## src/rtl/snn_syn_pkg.sv

```systemverilog
// ============================================================================
//  Module   : snn_syn_pkg
//  Purpose  : Shared types, default widths and arithmetic helpers for the
//             synapse accumulator (FSM state enum, saturating add, 16-bit
//             unsigned output clamp).
//  Ports    : none (package)
//  Revision : 1.0  initial release
// ============================================================================
`default_nettype none

package snn_syn_pkg;

  typedef enum logic [0:0] {
    ACCUM  = 1'b0,
    UPDATE = 1'b1
  } syn_state_t;

  localparam int DEF_N_SYN     = 16;
  localparam int DEF_ACC_W     = 24;
  localparam int DEF_TAU_SHIFT = 3;
  localparam int WEIGHT_W      = 16;
  localparam int CUR_W         = 16;

  // All intermediate arithmetic is done at this width so that a sum of two
  // in-range ACC_W values can never wrap before it is saturated.
  localparam int CALC_W        = 64;

  // Signed add saturated to the range of a signed 'width'-bit value.
  function automatic logic signed [CALC_W-1:0] sat_add(
    input logic signed [CALC_W-1:0] a,
    input logic signed [CALC_W-1:0] b,
    input int                       width
  );
    logic signed [CALC_W-1:0] sum;
    logic signed [CALC_W-1:0] max_v;
    logic signed [CALC_W-1:0] min_v;
    sum   = a + b;
    max_v = (64'sd1 <<< (width - 1)) - 64'sd1;
    min_v = -max_v - 64'sd1;
    if (sum > max_v) begin
      return max_v;
    end else if (sum < min_v) begin
      return min_v;
    end else begin
      return sum;
    end
  endfunction

  // Negative values clamp to 0, anything above 16 bits clamps to all-ones.
  function automatic logic [CUR_W-1:0] clamp16(input logic signed [CALC_W-1:0] v);
    if (v < 64'sd0) begin
      return '0;
    end else if (v > 64'sd65535) begin
      return 16'hFFFF;
    end else begin
      return v[CUR_W-1:0];
    end
  endfunction

endpackage

`default_nettype wire

```

## src/rtl/syn_weight_rf.sv

```systemverilog
// ============================================================================
//  Module   : syn_weight_rf
//  Purpose  : N_SYN x DATA_W weight register file, one asynchronous read
//             port and one synchronous write port, synchronous reset to 0.
//  Ports    : clk, reset          - clock, synchronous active-high reset
//             we, wr_addr, wr_data - write port (applied at rising edge)
//             rd_addr, rd_data    - combinational read port; a read in the
//                                   same cycle as a write to the same entry
//                                   returns the old contents
//  Revision : 1.0  initial release
// ============================================================================
`default_nettype none

module syn_weight_rf #(
  parameter int N_SYN  = 16,
  parameter int ADDR_W = $clog2(N_SYN),
  parameter int DATA_W = 16
) (
  input  logic              clk,
  input  logic              reset,
  input  logic              we,
  input  logic [ADDR_W-1:0] wr_addr,
  input  logic [DATA_W-1:0] wr_data,
  input  logic [ADDR_W-1:0] rd_addr,
  output logic [DATA_W-1:0] rd_data
);

  logic [DATA_W-1:0] regs [N_SYN];

  always_ff @(posedge clk) begin
    if (reset) begin
      for (int i = 0; i < N_SYN; i++) begin
        regs[i] <= '0;
      end
    end else if (we) begin
      regs[wr_addr] <= wr_data;
    end
  end

  assign rd_data = regs[rd_addr];

endmodule

`default_nettype wire

```

## src/rtl/synapse_accumulator.sv

```systemverilog
// ============================================================================
//  Module   : synapse_accumulator
//  Purpose  : Accepts address-event spikes, looks up a signed per-synapse
//             weight, sums weighted spikes over one timestep and on each
//             timestep strobe emits a clamped 16-bit unsigned current.
//             Optional build macro SYN_DECAY_EN adds a persistent
//             exponentially decaying synaptic trace:
//               trace = sat(trace - (trace >>> TAU_SHIFT) + acc)
//  Ports    : clk, reset           - clock, synchronous active-high reset
//             ev_valid/ev_addr/ev_ready - spike event stream
//             w_we/w_addr/w_data   - weight write port (any state)
//             step                 - timestep strobe
//             current_out          - clamped synaptic current (held)
//             current_valid        - one-cycle pulse on each update
//             step_overrun         - sticky: step seen during UPDATE
//  Revision : 1.0  initial release
// ============================================================================
`default_nettype none

module synapse_accumulator
  import snn_syn_pkg::*;
#(
  parameter int N_SYN     = DEF_N_SYN,
  parameter int ADDR_W    = $clog2(N_SYN),
  parameter int ACC_W     = DEF_ACC_W,
  parameter int TAU_SHIFT = DEF_TAU_SHIFT
) (
  input  logic              clk,
  input  logic              reset,
  input  logic              ev_valid,
  input  logic [ADDR_W-1:0] ev_addr,
  output logic              ev_ready,
  input  logic              w_we,
  input  logic [ADDR_W-1:0] w_addr,
  input  logic [15:0]       w_data,
  input  logic              step,
  output logic [15:0]       current_out,
  output logic              current_valid,
  output logic              step_overrun
);

  // --------------------------------------------------------------------------
  // Elaboration-time parameter checks
  // --------------------------------------------------------------------------
  if ((N_SYN < 2) || ((N_SYN & (N_SYN - 1)) != 0)) begin : g_chk_nsyn
    $error("synapse_accumulator: N_SYN must be a power of two >= 2");
  end
  if ((ACC_W < 18) || (ACC_W > 62)) begin : g_chk_accw
    $error("synapse_accumulator: ACC_W must be in 18..62");
  end
  if ((TAU_SHIFT < 1) || (TAU_SHIFT > ACC_W - 2)) begin : g_chk_tau
    $error("synapse_accumulator: TAU_SHIFT must be in 1..ACC_W-2");
  end

  // --------------------------------------------------------------------------
  // Weight storage
  // --------------------------------------------------------------------------
  logic [WEIGHT_W-1:0] weight;

  syn_weight_rf #(
    .N_SYN  (N_SYN),
    .ADDR_W (ADDR_W),
    .DATA_W (WEIGHT_W)
  ) u_weight_rf (
    .clk     (clk),
    .reset   (reset),
    .we      (w_we),
    .wr_addr (w_addr),
    .wr_data (w_data),
    .rd_addr (ev_addr),
    .rd_data (weight)
  );

  // --------------------------------------------------------------------------
  // FSM
  // --------------------------------------------------------------------------
  syn_state_t state;
  syn_state_t state_next;

  always_comb begin
    state_next = state;
    case (state)
      ACCUM:   if (step) state_next = UPDATE;
      UPDATE:  state_next = ACCUM;
      default: state_next = ACCUM;
    endcase
  end

  // Held low while reset is asserted so no event is handshaken in the reset
  // cycle even though the state register already reads ACCUM.
  assign ev_ready = (state == ACCUM) && !reset;

  logic ev_accept;
  assign ev_accept = ev_valid && ev_ready;

  // --------------------------------------------------------------------------
  // Accumulator datapath
  // --------------------------------------------------------------------------
  logic signed [ACC_W-1:0]  acc;
  logic signed [ACC_W-1:0]  acc_add;
  logic signed [CALC_W-1:0] acc_ext;
  logic signed [CALC_W-1:0] weight_ext;
  logic [CUR_W-1:0]         current_next;

  assign acc_ext    = {{(CALC_W - ACC_W){acc[ACC_W-1]}}, acc};
  assign weight_ext = {{(CALC_W - WEIGHT_W){weight[WEIGHT_W-1]}}, weight};
  assign acc_add    = ACC_W'(sat_add(acc_ext, weight_ext, ACC_W));

`ifdef SYN_DECAY_EN
  // Persistent trace: leaks by 2^-TAU_SHIFT per step, then absorbs this
  // step's accumulated input.
  logic signed [ACC_W-1:0]  trace;
  logic signed [ACC_W-1:0]  trace_next;
  logic signed [CALC_W-1:0] trace_ext;
  logic signed [CALC_W-1:0] trace_next_ext;

  assign trace_ext      = {{(CALC_W - ACC_W){trace[ACC_W-1]}}, trace};
  // trace - (trace >>> TAU_SHIFT) always stays inside the ACC_W range, so
  // only the final addition needs saturation.
  assign trace_next     = ACC_W'(sat_add(trace_ext - (trace_ext >>> TAU_SHIFT),
                                         acc_ext, ACC_W));
  assign trace_next_ext = {{(CALC_W - ACC_W){trace_next[ACC_W-1]}}, trace_next};
  assign current_next   = clamp16(trace_next_ext);

  always_ff @(posedge clk) begin
    if (reset) begin
      trace <= '0;
    end else if (state == UPDATE) begin
      trace <= trace_next;
    end
  end
`else
  // Without the trace every timestep is independent.
  assign current_next = clamp16(acc_ext);
`endif

  // --------------------------------------------------------------------------
  // State, accumulator and output registers
  // --------------------------------------------------------------------------
  always_ff @(posedge clk) begin
    if (reset) begin
      state         <= ACCUM;
      acc           <= '0;
      current_out   <= '0;
      current_valid <= 1'b0;
      step_overrun  <= 1'b0;
    end else begin
      state         <= state_next;
      current_valid <= 1'b0;
      if (state == UPDATE) begin
        // ev_ready is low here, so no event can be lost by clearing acc.
        acc           <= '0;
        current_out   <= current_next;
        current_valid <= 1'b1;
        if (step) begin
          step_overrun <= 1'b1;
        end
      end else if (ev_accept) begin
        acc <= acc_add;
      end
    end
  end

endmodule

`default_nettype wire

```

## config.mk

```make
export PLATFORM = asap7
export DESIGN_NAME = synapse_accumulator
export DESIGN_NICKNAME = d
export VERILOG_FILES = /design/src/rtl/snn_syn_pkg.sv /design/src/rtl/syn_weight_rf.sv /design/src/rtl/synapse_accumulator.sv
export SDC_FILE = /design/constraint.sdc
export NUM_CORES = 1
export LEC_CHECK = 0
export ABC_AREA = 1
export BUFFER_PORTS_ARGS = -buffer_cell BUFx2_ASAP7_75t_R
export CAP_MARGIN = 20
export CORE_MARGIN = 1
export CORE_UTILIZATION = 52
export CORNER = BC
export CTS_CLUSTER_DIAMETER = 5
export DETAILED_ROUTE_END_ITERATION = 7
export GPL_TIMING_DRIVEN = 0
export PLACE_DENSITY = 0.67
export SYNTH_ARGS = -nofsm -noshare
export SYNTH_HDL_FRONTEND = slang
export SYNTH_SLANG_ARGS = --single-unit
```

## constraint.sdc

```tcl
# times in ps, capacitances in fF
create_clock -name clk -period 720 [get_ports clk]
set_clock_uncertainty 10 [all_clocks]
set_input_delay 216 -clock clk [delete_from_list [all_inputs] [get_ports clk]]
set_output_delay 216 -clock clk [all_outputs]
set_load 3 [all_outputs]
```

### Word-level counts from Yosys, hierarchy flattened

Memory sizes are Yosys's and may differ from the RTL's.
Cells that the tools add are included.

| storage, ports and cells | value |
|---|---|
| flip-flop bits (word level) | 43 |
| bits in latches | 0 |
| bits in writable memories | 256 |
| ROM bits | 0 |
| output and inout bits | 19 |
| word-level logic and storage cells | 33 |
| memories | 1 |

| operators by class | value |
|---|---|
| add/subtract/negate cells | 1 |
| multipliers | 0 |
| div/mod/pow operators | 0 |
| $lt $le $gt $ge | 4 |
| equality and inequality tests | 0 |
| shift-type cells | 0 |
| muxes and demuxes | 15 |
| bitwise gates (word level) | 1 |
| reduce and logical (&&, ||, !) cells | 6 |

Memory list:

| memory | depth | bits a word | read ports | clocked after memory_dff | write ports | RTL line | source |
|---|---|---|---|---|---|---|---|
| u_weight_rf.regs | 16 | 16 | 1 | 0 | 16 | syn_weight_rf.sv:28 | `logic [DATA_W-1:0] regs [N_SYN];` |

Operator list:

| cell | number |
|---|---|
| $mux W16 | 3 |
| $mux W24 | 2 |
| $add A24 B16 Y25 | 1 |
| $gt A25 B24 Y1 const B | 1 |
| $lt A25 B24 Y1 const B | 1 |
| $gt A24 B17 Y1 const B | 1 |
| $lt A24 B1 Y1 const B | 1 |
| $reduce_or A16 Y1 | 1 |
| $mux W1 | 8 |
| $mux W4 | 1 |
| $logic_and A1 B1 Y1 | 2 |
| $pmux W1 S2 | 1 |
| $reduce_and A2 Y1 | 1 |
| $reduce_or A2 Y1 | 1 |
| $logic_not A1 Y1 | 1 |
| $not A1 Y1 | 1 |

### Depth between registers and ports, before layout

Gate-level depths: netlist (run 1).

| logic depth | value |
|---|---|
| depth in word-level cells | 5 |
| gate-level depth with buffers | 23 |

### By module

Synthesis (run 1) repeated with hierarchy kept, for this count alone.

| second synthesis, totals | value |
|---|---|
| cell total of the unflattened synthesis | 1908 |
| area total of the unflattened synthesis | 264.219 sq um |

By module, submodules not included:

| module | times used | cells each | area an instance (sq um) | seq. area each (sq um) |
|---|---|---|---|---|
| syn_weight_rf | 1 | 1381 | 204.339 | 74.650 |
| synapse_accumulator | 1 | 527 | 59.880 | 12.539 |

### Least setup slack after synthesis (run 1)

No wires, ideal clock.

| path | value |
|---|---|
| path kind | input -> register |
| start | input port ev_addr[0] |
| end | register acc[20] |
| setup time | 10.6 ps |
| data arrival time | 545.2 ps |
| path slack | 154.2 ps |
| cell stages on the path | 20 |
| buffers on the path | 5 |
| cell sequence | BUFx6f BUFx12f BUFx6f BUFx4f AND2x2 INVx1 AOI21x1 AOI21x1 NAND2x1 NAND2x1 FAx1 NOR3x1 AOI21x1 OAI21x1 NAND2x1 AOI21x1 OAI21x1 OA21x2 BUFx6f AOI21x1 |

| on the way | value |
|---|---|
| word-level cells in the longest chain between the ends | 5 |
| elaborated cells between the ends (all ways) | 6 |
| classes of those cells | add/sub (1); order compare (2); mux (2); memory (1) |

Ends and longest elaborated chain:

| item | RTL line | source |
|---|---|---|
| start: declaration | synapse_accumulator.sv:31 | `input logic [ADDR_W-1:0] ev_addr,` |
| $mem_v2 Z16 W16 (*) | n/a |  |
| $add A24 B16 Y25 (*) | snn_syn_pkg.sv:37 | `sum = a + b;` |
| $lt A25 B24 Y1 | snn_syn_pkg.sv:42 | `end else if (sum < min_v) begin` |
| $mux W24 | snn_syn_pkg.sv:42 |  |
| $mux W24 (*) | snn_syn_pkg.sv:40 | `if (sum > max_v) begin` |
| end signal: assignment | synapse_accumulator.sv:143 | `acc <= '0;` |
| end signal: assignment | synapse_accumulator.sv:152 | `acc <= '0;` |
| end signal: assignment | synapse_accumulator.sv:159 | `acc <= acc_add;` |
| end: declaration | synapse_accumulator.sv:99 | `logic signed [ACC_W-1:0] acc;` |

Every way passes the cells marked *; elsewhere a longest branch is shown, timed or not.
A chain may end at the register's enable or synchronous reset.

### Final worst setup path (run 1)

| path | value |
|---|---|
| start | input port ev_addr[0] |
| end | register acc[12] |

The elaborated chain is that of the path after synthesis.

==> metrics.cfg, run 1 <==
[job]
cap_violations=0

[timing]
clock.fmax_mhz=1790
fin_crit_ps=560
grt_setup_unrepaired=no
slew_viol_final=0
max_slew_margin=0.795
tightestPinTransition_ps=65.4
hold_violations=0
fin_crit_sh=0.777
tns_ps=0
finalSetupViolCount=0
worst_slack_ps=160

[clocking]
cts_tree=built
clock_path_buffers=3
cts_buffers=43
cts_max_level=2
ctsResizeCount=0
post-cts-setup-buffers=0
clkSinkCount=299
clkLatencyLatePin_ps=75
ctsHoldBuffers=0
root_buffer=BUFx8
clkTransAtPathRegs_ps=8

[logic_synthesis]
yosys.area_share.adder=0.000831
synth_compound_area_frac=0.326
synthSimpleGateAreaFrac=0.161
synth_comb_area_leader=compound AO/OA/AOI/OAI gates
syn_area_per_cell_um2=0.122
yosys-top-cells-count=382 x INVx1, 299 x DFFHQNx1, 272 x AO32x1, 189 x AOI21x1, 184 x NAND2x1
syn_inst=2016
ys_async_sr_fraction=0
yosys_warnings=1
netlist_area_um2=246
synth_top_cell_area_share=0.355
netlist.top_cell.by_area=DFFHQNx1
synth_top_flop_cell=DFFHQNx1
seq_area_frac_synth=0.355
ys_seq_elements=299
yosysMostFrequentCell=INVx1
synthTopCellsByArea=DFFHQNx1 35%, AO32x1 13%, AOI21x1 9.0%
syn_nets=2046
synthXorXnorAreaFrac=0.0248
ys_types=37

[floorplan]
num_rows=80
dieWidth_um=23.7
die_y_um=23.7
start_util=0.524
io_pins=48
core_um2=469
dieArea_um2=563

[drt]
initialDrtViolationCount=502
drc=0
routedWlPerCell_um=3.08
drtAntennaViolNets=0
wl_um=7060
wl_m2_um=2380
dr.pass1.iters=5
dr_wl_m3_um=3580
wl_m4_um=905
vias=19158
vias_per_cell=8.34

[pwr]
p_leak_nw=170
irDropWorstVdd_mv=4.33
p_per_area_mw_per_mm2=7540

[global_routing]
grt_pass1_wl_um=10100
grt_pass1_vias=16486
grt_usage=0.150
grt_overflow=0
grt_max_degree=14

[final_layout]
drive_gt1_frac=0.208
fin_nets=2133
fillers=2517
n_antenna_cell=0
area_growth_pct=11.3
fin_cells=2296

[worst_setup_path]
cp-end-kind=flop
path_delay_family=compound AO/OA/AOI/OAI gates
crit_slowest_cell=FAx1
critPathLaunchType=input port
crit_path_max_incr_delay_ps=38
path_common_cell=AOI21x1
crit_chain=BUFx6f > BUFx12f > BUFx4f > BUFx3 > OA21x2 > AOI21x1 > AOI21x1 > NAND2x1 > NAND2x1 > FAx1 > NOR3x1 > AOI21x1 > OAI21x1 > NAND2x1 > AOI21x1 > OAI21x1 > OA21x2 > BUFx6f > AOI21x1
crit_required_ps=774
crit_fanout=10
path_buf_inv=5
worstPathArrival_ps=613
critical_path_class=input port to flop

[run_status]
status=complete, no violations

[place]
io_buffers=42
place_ws_ps=97.0
dp_hpwl_um=5210
gp_congestion=0.637
dp.cells=2218

[hold_path]
hold_class=flop to flop

[path summary, 6_finish.rpt]
check / startpoint / cells past startpoint / slack (ps) / endpoint
max: ev_addr[0] / 19 / 160 / acc[12]
min reg2reg: current_out[1] / 2 / 33 / current_out[1]
max reg2reg: u_weight_rf.regs[3][1] / 16 / 352 / acc[12]
min: current_out[1] / 2 / 33 / current_out[1]
[final cells by class]
cell class / count / area [um2] / area share
sequential: 299 / 87.2 / 0.319
buffer: 161 / 15.2 / 0.0556
multi-input combinational: 1164 / 126 / 0.461
clock inverter: 17 / 2.54 / 0.00928
clock buffer: 61 / 17.4 / 0.0637
inverter: 392 / 17.4 / 0.0636
timing repair buffer: 42 / 3.06 / 0.0112
tap: 160 / 4.67 / 0.0171
[cell usage in the layout (no fill, tap or decap), types with 2 or more instances in the layout]
cell type	instances
INVx1	382
DFFHQNx1	299
AO32x1	272
AOI21x1	189
NAND2x1	184
BUFx2	154
NOR2x1	125
OAI21x1	121
AO21x1	82
OA21x2	42
AND2x2	39
BUFx16f	39
XOR2x2	32
NAND2x2	20
BUFx6f	18
BUFx3	15
BUFx4f	13
NOR2x2	12
AND3x1	10
NAND3x1	10
NOR3x1	9
INVx2	8
BUFx12f	7
INVx5	7
XNOR2x2	6
BUFx24	6
BUFx8	5
INVx6	4
BUFx5	3
BUFx12	3
INVx3	3
INVx8	2
[tightest hold or removal path, stage by stage (launching register included)]
cell,delay [ps]
DFFHQNx1,34
INVx1,6
AO32x1,13
[stage by stage]
step	instance area (um2)	hold slack [ps]	util	total power, mW
2_1_floorplan	246	32.1	-	0.963
3_3_place_gp	253	32.6	0.540	1.02
3_5_place_dp	253	32.9	0.540	1.02
4_1_cts	273	33.3	0.583	2.06
5_1_grt	273	34.1	0.583	2.10
6_report	273	33.0	0.583	2.06
[flip-flops by register name (all words and copies together) (netlist names)]
name and flops:
u_weight_rf.regs 256, current_valid 1, acc 24, current_out 16, state 1, step_overrun 1
[power breakdown]
part / internal (mW) / total, mW / switching (mW) / leakage (nW)
Clock: 0.704 / 1.06 / 0.352 / 19.0
Combinational: 0.126 / 0.342 / 0.216 / 101
Sequential: 0.652 / 0.664 / 0.0126 / 49.1
[routing by layer]
| layer | track usage | vias up | share of wire |
|---|---|---|---|
| M6 | 0 | 2 | 0 |
| M5 | 0.0329 | 2 | 0.029 |
| M4 | 0.0363 | 176 | 0.13 |
| M3 | 0.323 | 1465 | 0.51 |
| M2 | 0.334 | 10519 | 0.34 |
| M1 | - | 6994 | - |
| M7 | 0 | - | 0.00014 |
[kinds of logic (layout without fill, tap and decap cells)]
kind of cell / count (synthesis) / after routing
compound gates: 711 / 711
fa+ha+maj: 1 / 1
buf+inv: 553 / 673
xor+xnor: 38 / 38
simple gates: 414 / 414
flops: 299 / 299
(Power assumes the default switching activity.)
==> run 2: changes to the inputs <==
- ABC_AREA: 1 -> 0
- clock period: 720 -> 587 ps (I/O delays scaled with it)
==> metrics.cfg, run 2 <==
[run_status]
status=complete, no violations  ; unchanged

[logic_synthesis]
netlist_area_um2=244  ; was 246 um2
syn_area_per_cell_um2=0.129  ; was 0.122 um2
synthXorXnorAreaFrac=0.0211  ; was 0.0248
yosysMostFrequentCell=DFFHQNx1  ; was INVx1
ys_seq_elements=299  ; unchanged
netlist.top_cell.by_area=DFFHQNx1  ; unchanged
synth_top_cell_area_share=0.358  ; was 0.355
synth_compound_area_frac=0.369  ; was 0.326
synth_top_flop_cell=DFFHQNx1  ; unchanged
yosys_warnings=1  ; unchanged
seq_area_frac_synth=0.358  ; was 0.355
yosys-top-cells-count=299 x DFFHQNx1, 238 x OA21x2, 218 x AO21x1, 206 x OAI21x1, 162 x AND2x2  ; was 382 x INVx1, 299 x DFFHQNx1, 272 x AO32x1, 189 x AOI21x1, 184 x NAND2x1
ys_async_sr_fraction=0  ; unchanged
synth_comb_area_leader=compound AO/OA/AOI/OAI gates  ; unchanged
synthTopCellsByArea=DFFHQNx1 36%, OA21x2 10%, OAI21x1 9.9%  ; was DFFHQNx1 35%, AO32x1 13%, AOI21x1 9.0%
syn_inst=1893  ; was 2,016
yosys.area_share.adder=0.0127  ; was 0.000831
ys_types=43  ; was 37
syn_nets=1923  ; was 2,046
synthSimpleGateAreaFrac=0.165  ; was 0.161

[worst_setup_path]
worstPathArrival_ps=622  ; was 613 ps
crit_chain=BUFx2 > INVx2 > BUFx6f > BUFx2 > AO21x1 > AO22x1 > OR4x1 > NAND2x1 > FAx1 > AOI211x1 > OA33x2 > OA211x2 > NOR3x1 > OR4x1 > OA211x2 > NOR2x1 > BUFx3 > MAJx2 > OA211x2  ; was BUFx6f > BUFx12f > BUFx4f > BUFx3 > OA21x2 > AOI21x1 > AOI21x1 > NAND2x1 > NAND2x1 > FAx1 > NOR3x1 > AOI21x1 > OAI21x1 > NAND2x1 > AOI21x1 > OAI21x1 > OA21x2 > BUFx6f > AOI21x1
crit_path_max_incr_delay_ps=38  ; about the same
critical_path_class=input port to flop  ; unchanged
path_buf_inv=5  ; unchanged
cp-end-kind=flop  ; unchanged
crit_slowest_cell=OR4x1  ; was FAx1
path_common_cell=OA211x2  ; was AOI21x1
crit_fanout=10  ; unchanged
crit_required_ps=634  ; was 774 ps
critPathLaunchType=input port  ; unchanged
path_delay_family=compound AO/OA/AOI/OAI gates  ; unchanged

[clocking]
ctsHoldBuffers=0  ; unchanged
root_buffer=BUFx8  ; unchanged
ctsResizeCount=0  ; unchanged
post-cts-setup-buffers=0  ; unchanged
cts_tree=built  ; unchanged
clkLatencyLatePin_ps=74  ; was 75 ps
clock_path_buffers=3  ; unchanged
clkTransAtPathRegs_ps=9  ; was 8 ps
clkSinkCount=299  ; unchanged
cts_buffers=42  ; was 43
cts_max_level=2  ; unchanged

[timing]
fin_crit_sh=0.980
finalSetupViolCount=0  ; unchanged
worst_slack_ps=11.8  ; was 160 ps
fin_crit_ps=575
slew_viol_final=0  ; unchanged
hold_violations=0  ; unchanged
tightestPinTransition_ps=71.3  ; was 65.4 ps
max_slew_margin=0.777  ; was 0.795
grt_setup_unrepaired=no  ; unchanged
clock.fmax_mhz=1740

[final_layout]
final_cell_mix=299 x DFFHQNx1, 238 x OA21x2, 218 x AO21x1, 206 x OAI21x1, 200 x BUFx2  ; was 382 x INVx1, 299 x DFFHQNx1, 272 x AO32x1, 189 x AOI21x1, 184 x NAND2x1
regMostFlops=u_weight_rf.regs  ; unchanged
area_growth_pct=11.5  ; was 11.3%
largest_reg_flops=256  ; unchanged
final_common_cell=DFFHQNx1  ; was INVx1
drive_gt1_frac=0.411  ; was 0.208
final_cell_area_um2=272  ; was 273 um2
fin_cells=2172  ; was 2,296
reg.largest.list=u_weight_rf.regs: 256 flops, acc: 24 flops, current_out: 16 flops  ; unchanged
fin_util=0.590  ; was 0.583
n_antenna_cell=0  ; unchanged
fin_nets=2010  ; was 2,133
fillers=2400  ; was 2,517

[global_routing]
grt_max_degree=14  ; unchanged
grt_pass1_wl_um=9750  ; was 10,100 um
grt_util_m2=0.327  ; was 0.334
grt_usage=0.143  ; was 0.150
grt_pass1_vias=16271  ; was 16,486
grt_overflow=0  ; unchanged
grt_use_m3=0.304  ; was 0.323
grt_busiest_layer=M2  ; unchanged
grt.m4_usage=0.0333  ; was 0.0363

[drt]
wl_um=6730  ; was 7060 um
dr_wl_m3_um=3390  ; was 3580 um
routedWlPerCell_um=3.10  ; was 3.08 um
wl_m4_um=706  ; was 905 um
initialDrtViolationCount=346  ; was 502
vias=18456  ; was 19,158
drc=0  ; unchanged
wl_m2_um=2490  ; was 2380 um
dr.pass1.iters=4  ; was 5
vias_per_cell=8.50  ; was 8.34
drtAntennaViolNets=0  ; unchanged

[floorplan]
start_util=0.529  ; was 0.524
die_y_um=23.6  ; was 23.7 um
dieWidth_um=23.6  ; was 23.7 um
core_um2=461  ; was 469 um2
io_pins=48  ; unchanged
num_rows=79  ; was 80
dieArea_um2=559  ; was 563 um2

[pwr]
irDropWorstVdd_mv=7.08  ; was 4.33 mV
p_leak_nw=188  ; was 170 nW
p_per_area_mw_per_mm2=9700  ; was 7540 mW/mm2
power_mw=2.64  ; was 2.06 mW

[place]
placed_area_um2=251  ; was 253 um2
io_buffers=43  ; was 42
dp.cells=2094  ; was 2,218
place_ws_ps=-64.1  ; was 97.0 ps
dp_hpwl_um=5220  ; was 5210 um
gp_congestion=0.617  ; was 0.637

[job]
cap_violations=0  ; unchanged

[hold_path]
hold_class=flop to flop  ; unchanged

[run 2: kinds of logic (layout without fill, tap and decap cells)]
logic type	Yosys count	after routing
simple gates	437	437
flops	299	299
compound gates	814	814
buf+inv	288	409
xor+xnor	32	32
fa+ha+maj	23	23
[run 2: area by class of cell]
| class | instances | area (um2) | area share |
|---|---|---|---|
| Inverter | 116 | 5.15 | 0.0189 |
| Buffer | 172 | 13.1 | 0.0483 |
| Multi-Input combinational cell | 1306 | 138 | 0.509 |
| Sequential cell | 299 | 87.2 | 0.321 |
| Tap cell | 158 | 4.61 | 0.0169 |
| Clock inverter | 15 | 2.35 | 0.00864 |
| Timing Repair Buffer | 43 | 3.13 | 0.0115 |
| Clock buffer | 63 | 18.0 | 0.0662 |
[run 2: metrics by stage]
| step | TNS [ps] | hold slack (ps) |
|---|---|---|
| CTS | 0 | 34.6 |
| finish | 0 | 34.8 |
| global placement | -1283 | 34.2 |
| global route | 0 | 36.1 |
| detailed placement | -1306 | 34.3 |
| floorplan | 0 | 32.1 |
[run 2: final timing paths]
check,to,slack [ps],startpoint,cells after the start
setup reg to reg,acc[22],142,u_weight_rf.regs[7][0],16
hold / removal,state,35,state,1
setup / recovery,acc[22],12,ev_addr[0],19
hold reg to reg,state,35,state,1
[run 2: power by group]
part           total (mW)  internal, mW  switching, mW
clock network        1.31         0.888          0.417
logic               0.499         0.239          0.260
registers           0.834         0.813         0.0211
[run 2: layer usage]
metal / up-vias / share of wire
M1: 6818 / -
M2: 10399 / 0.37
M3: 1116 / 0.50
M4: 119 / 0.10
M5: 4 / 0.023
M6: 0 / 0
M7: - / 0
==> run 3: changes to the inputs <==
- CORE_ASPECT_RATIO: not set -> 0.5
- CORE_UTILIZATION: 52 -> 55
- PLACE_DENSITY: 0.67 -> 0.7
==> metrics.cfg, run 3 (synthesis gave the netlist of run 2 again) <==
[run_status]
status=complete, no violations  ; unchanged

[clocking]
cts_max_level=1  ; was 2
clkTransAtPathRegs_ps=12  ; was 9 ps
clkLatencyLatePin_ps=80  ; was 74 ps
cts_tree=built  ; unchanged
cts_buffers=29  ; was 42
root_buffer=BUFx8  ; unchanged
clkSinkCount=299  ; unchanged
clock_path_buffers=3  ; unchanged

[final_layout]
drive_gt1_frac=0.404  ; was 0.411
reg.largest.list=u_weight_rf.regs: 256 flops, acc: 24 flops, current_out: 16 flops  ; unchanged
n_antenna_cell=0  ; unchanged
fin_nets=1998  ; was 2,010
final_common_cell=DFFHQNx1  ; unchanged
regMostFlops=u_weight_rf.regs  ; unchanged
area_growth_pct=9.36  ; was 11.5%
fin_util=0.615  ; was 0.590
largest_reg_flops=256  ; unchanged
final_cell_mix=299 x DFFHQNx1, 238 x OA21x2, 218 x AO21x1, 206 x OAI21x1, 198 x BUFx2  ; was 299 x DFFHQNx1, 238 x OA21x2, 218 x AO21x1, 206 x OAI21x1, 200 x BUFx2

[pwr]
p_leak_nw=182  ; was 188 nW
irDropWorstVdd_mv=3.96  ; was 7.08 mV
p_per_area_mw_per_mm2=8670  ; was 9700 mW/mm2

[global_routing]
grt_pass1_wl_um=9650  ; was 9750 um
grt_usage=0.149  ; was 0.143
grt_max_degree=19  ; was 14
grt_pass1_vias=15784  ; was 16,271
grt_overflow=0  ; unchanged

[hold_path]
hold_class=flop to flop  ; unchanged
whs_path_depth=1  ; unchanged
hold_start=state  ; unchanged
hold_path_end=current_valid  ; was state

[job]
cap_violations=0  ; unchanged

[drt]
wl_um=6710  ; was 6730 um
routedWlPerCell_um=3.15  ; was 3.10 um
drtAntennaViolNets=0  ; unchanged
vias=18407  ; was 18,456
vias_per_cell=8.65  ; was 8.50
initialDrtViolationCount=385  ; was 346
drc=0  ; unchanged
dr.pass1.iters=4  ; unchanged

[timing]
clock.fmax_mhz=1720  ; was 1740 MHz
worst_slack_ps=5.05  ; was 11.8 ps
max_slew_margin=0.777  ; about the same
slew_viol_final=0  ; unchanged
finalSetupViolCount=0  ; unchanged
fin_crit_sh=0.991  ; was 0.980
fin_crit_ps=582  ; was 575 ps
hold_ws_ps=34.1  ; was 34.8 ps
tightestPinTransition_ps=71.5  ; was 71.3 ps
hold_violations=0  ; unchanged

[place]
place_ws_ps=-72.1  ; was -64.1 ps
io_buffers=43  ; unchanged
gp_congestion=0.625  ; was 0.617
dp_hpwl_um=5180  ; was 5220 um

[worst_setup_path]
crit_required_ps=642  ; was 634 ps
crit_fanout=10  ; unchanged
critPathLaunchType=input port  ; unchanged
worstReg2RegEnd=acc[2]  ; was acc[22]
cp-end-kind=flop  ; unchanged
critical_path_class=input port to flop  ; unchanged
r2r_cells=16  ; unchanged
worstPathArrival_ps=637  ; was 622 ps
r2r-start=u_weight_rf.regs[7][0]  ; unchanged
r2r_setup_slack_ps=137  ; was 142 ps

[floorplan]
dieArea_um2=536  ; was 559 um2
die_y_um=16.9  ; was 23.6 um
dieWidth_um=31.8  ; was 23.6 um
num_rows=54  ; was 79
io_pins=48  ; unchanged
core_um2=433  ; was 461 um2
start_util=0.563  ; was 0.529

## run 3: cell type report
type	count	area, um2
clock inverter	17	4.23
multi-input combinational	1306	138
inverter	116	5.15
fill	2355	167
buffer	172	13.1
clock buffer	37	11.4
tap	136	3.97
sequential	299	87.2
timing repair buffer	44	3.22
## run 3: what timing repair did
item / in CTS / in global routing
resized for setup: 0 / 2
endpoints found under the setup margin: 0 / 18
setup buffers: 0 / 1
hold buffers: 0 / 0
## run 3: worst max path at each step
stage | end | cells past startpoint | slack [ps] | from
after floorplan | acc[10] | 18 | 19 | ev_addr[2]
after global placement | acc[14] | 19 | -74 | ev_addr[0]
after detailed placement | acc[14] | 19 | -72 | ev_addr[0]
after CTS | acc[3] | 19 | 7 | ev_addr[0]
after global routing | acc[2] | 19 | -0.6 | ev_addr[0]
final | acc[2] | 19 | 5 | ev_addr[0]
## run 3: critical path: stages
cell and delay, ps:
BUFx2 19, INVx2 14, BUFx6f 20, BUFx2 30, AO21x1 21, AO22x1 32, OR4x1 37, NAND2x1 16
FAx1 25, AOI211x1 14, OA33x2 23, OA211x2 24, NOR3x1 13, OR4x1 35, OA211x2 33, NOR2x1 23
BUFx3 27, MAJx2 21, OA211x2 18
## run 3: report_power, final
group | internal, mW | switching [mW] | total [mW]
logic | 0.239 | 0.259 | 0.498
clock network | 0.588 | 0.395 | 0.983
registers | 0.809 | 0.0209 | 0.830
## run 3: stage by stage
step / power (mW) / setup TNS [ps] / instances / cell area (um2)
CTS: 2.30 / 0 / 2126 / 266
finish: 2.31 / 0 / 2127 / 267
global placement: 1.34 / -1544 / 2072 / 251
floorplan: 1.27 / 0 / 1893 / 244
detailed placement: 1.35 / -1515 / 2072 / 251
global route: 2.36 / -0.617 / 2127 / 267
## run 3: metal layers
| layer | vias to the layer above | track usage | wire length [um] |
|---|---|---|---|
| M1 | 6783 | - | - |
| M2 | 10215 | 0.371 | 2550 |
| M3 | 1305 | 0.275 | 2930 |
| M4 | 102 | 0.0664 | 1110 |
| M5 | 2 | 0.0166 | 108 |
| M6 | 0 | 0 | 1 |
| M7 | - | 0 | 0 |
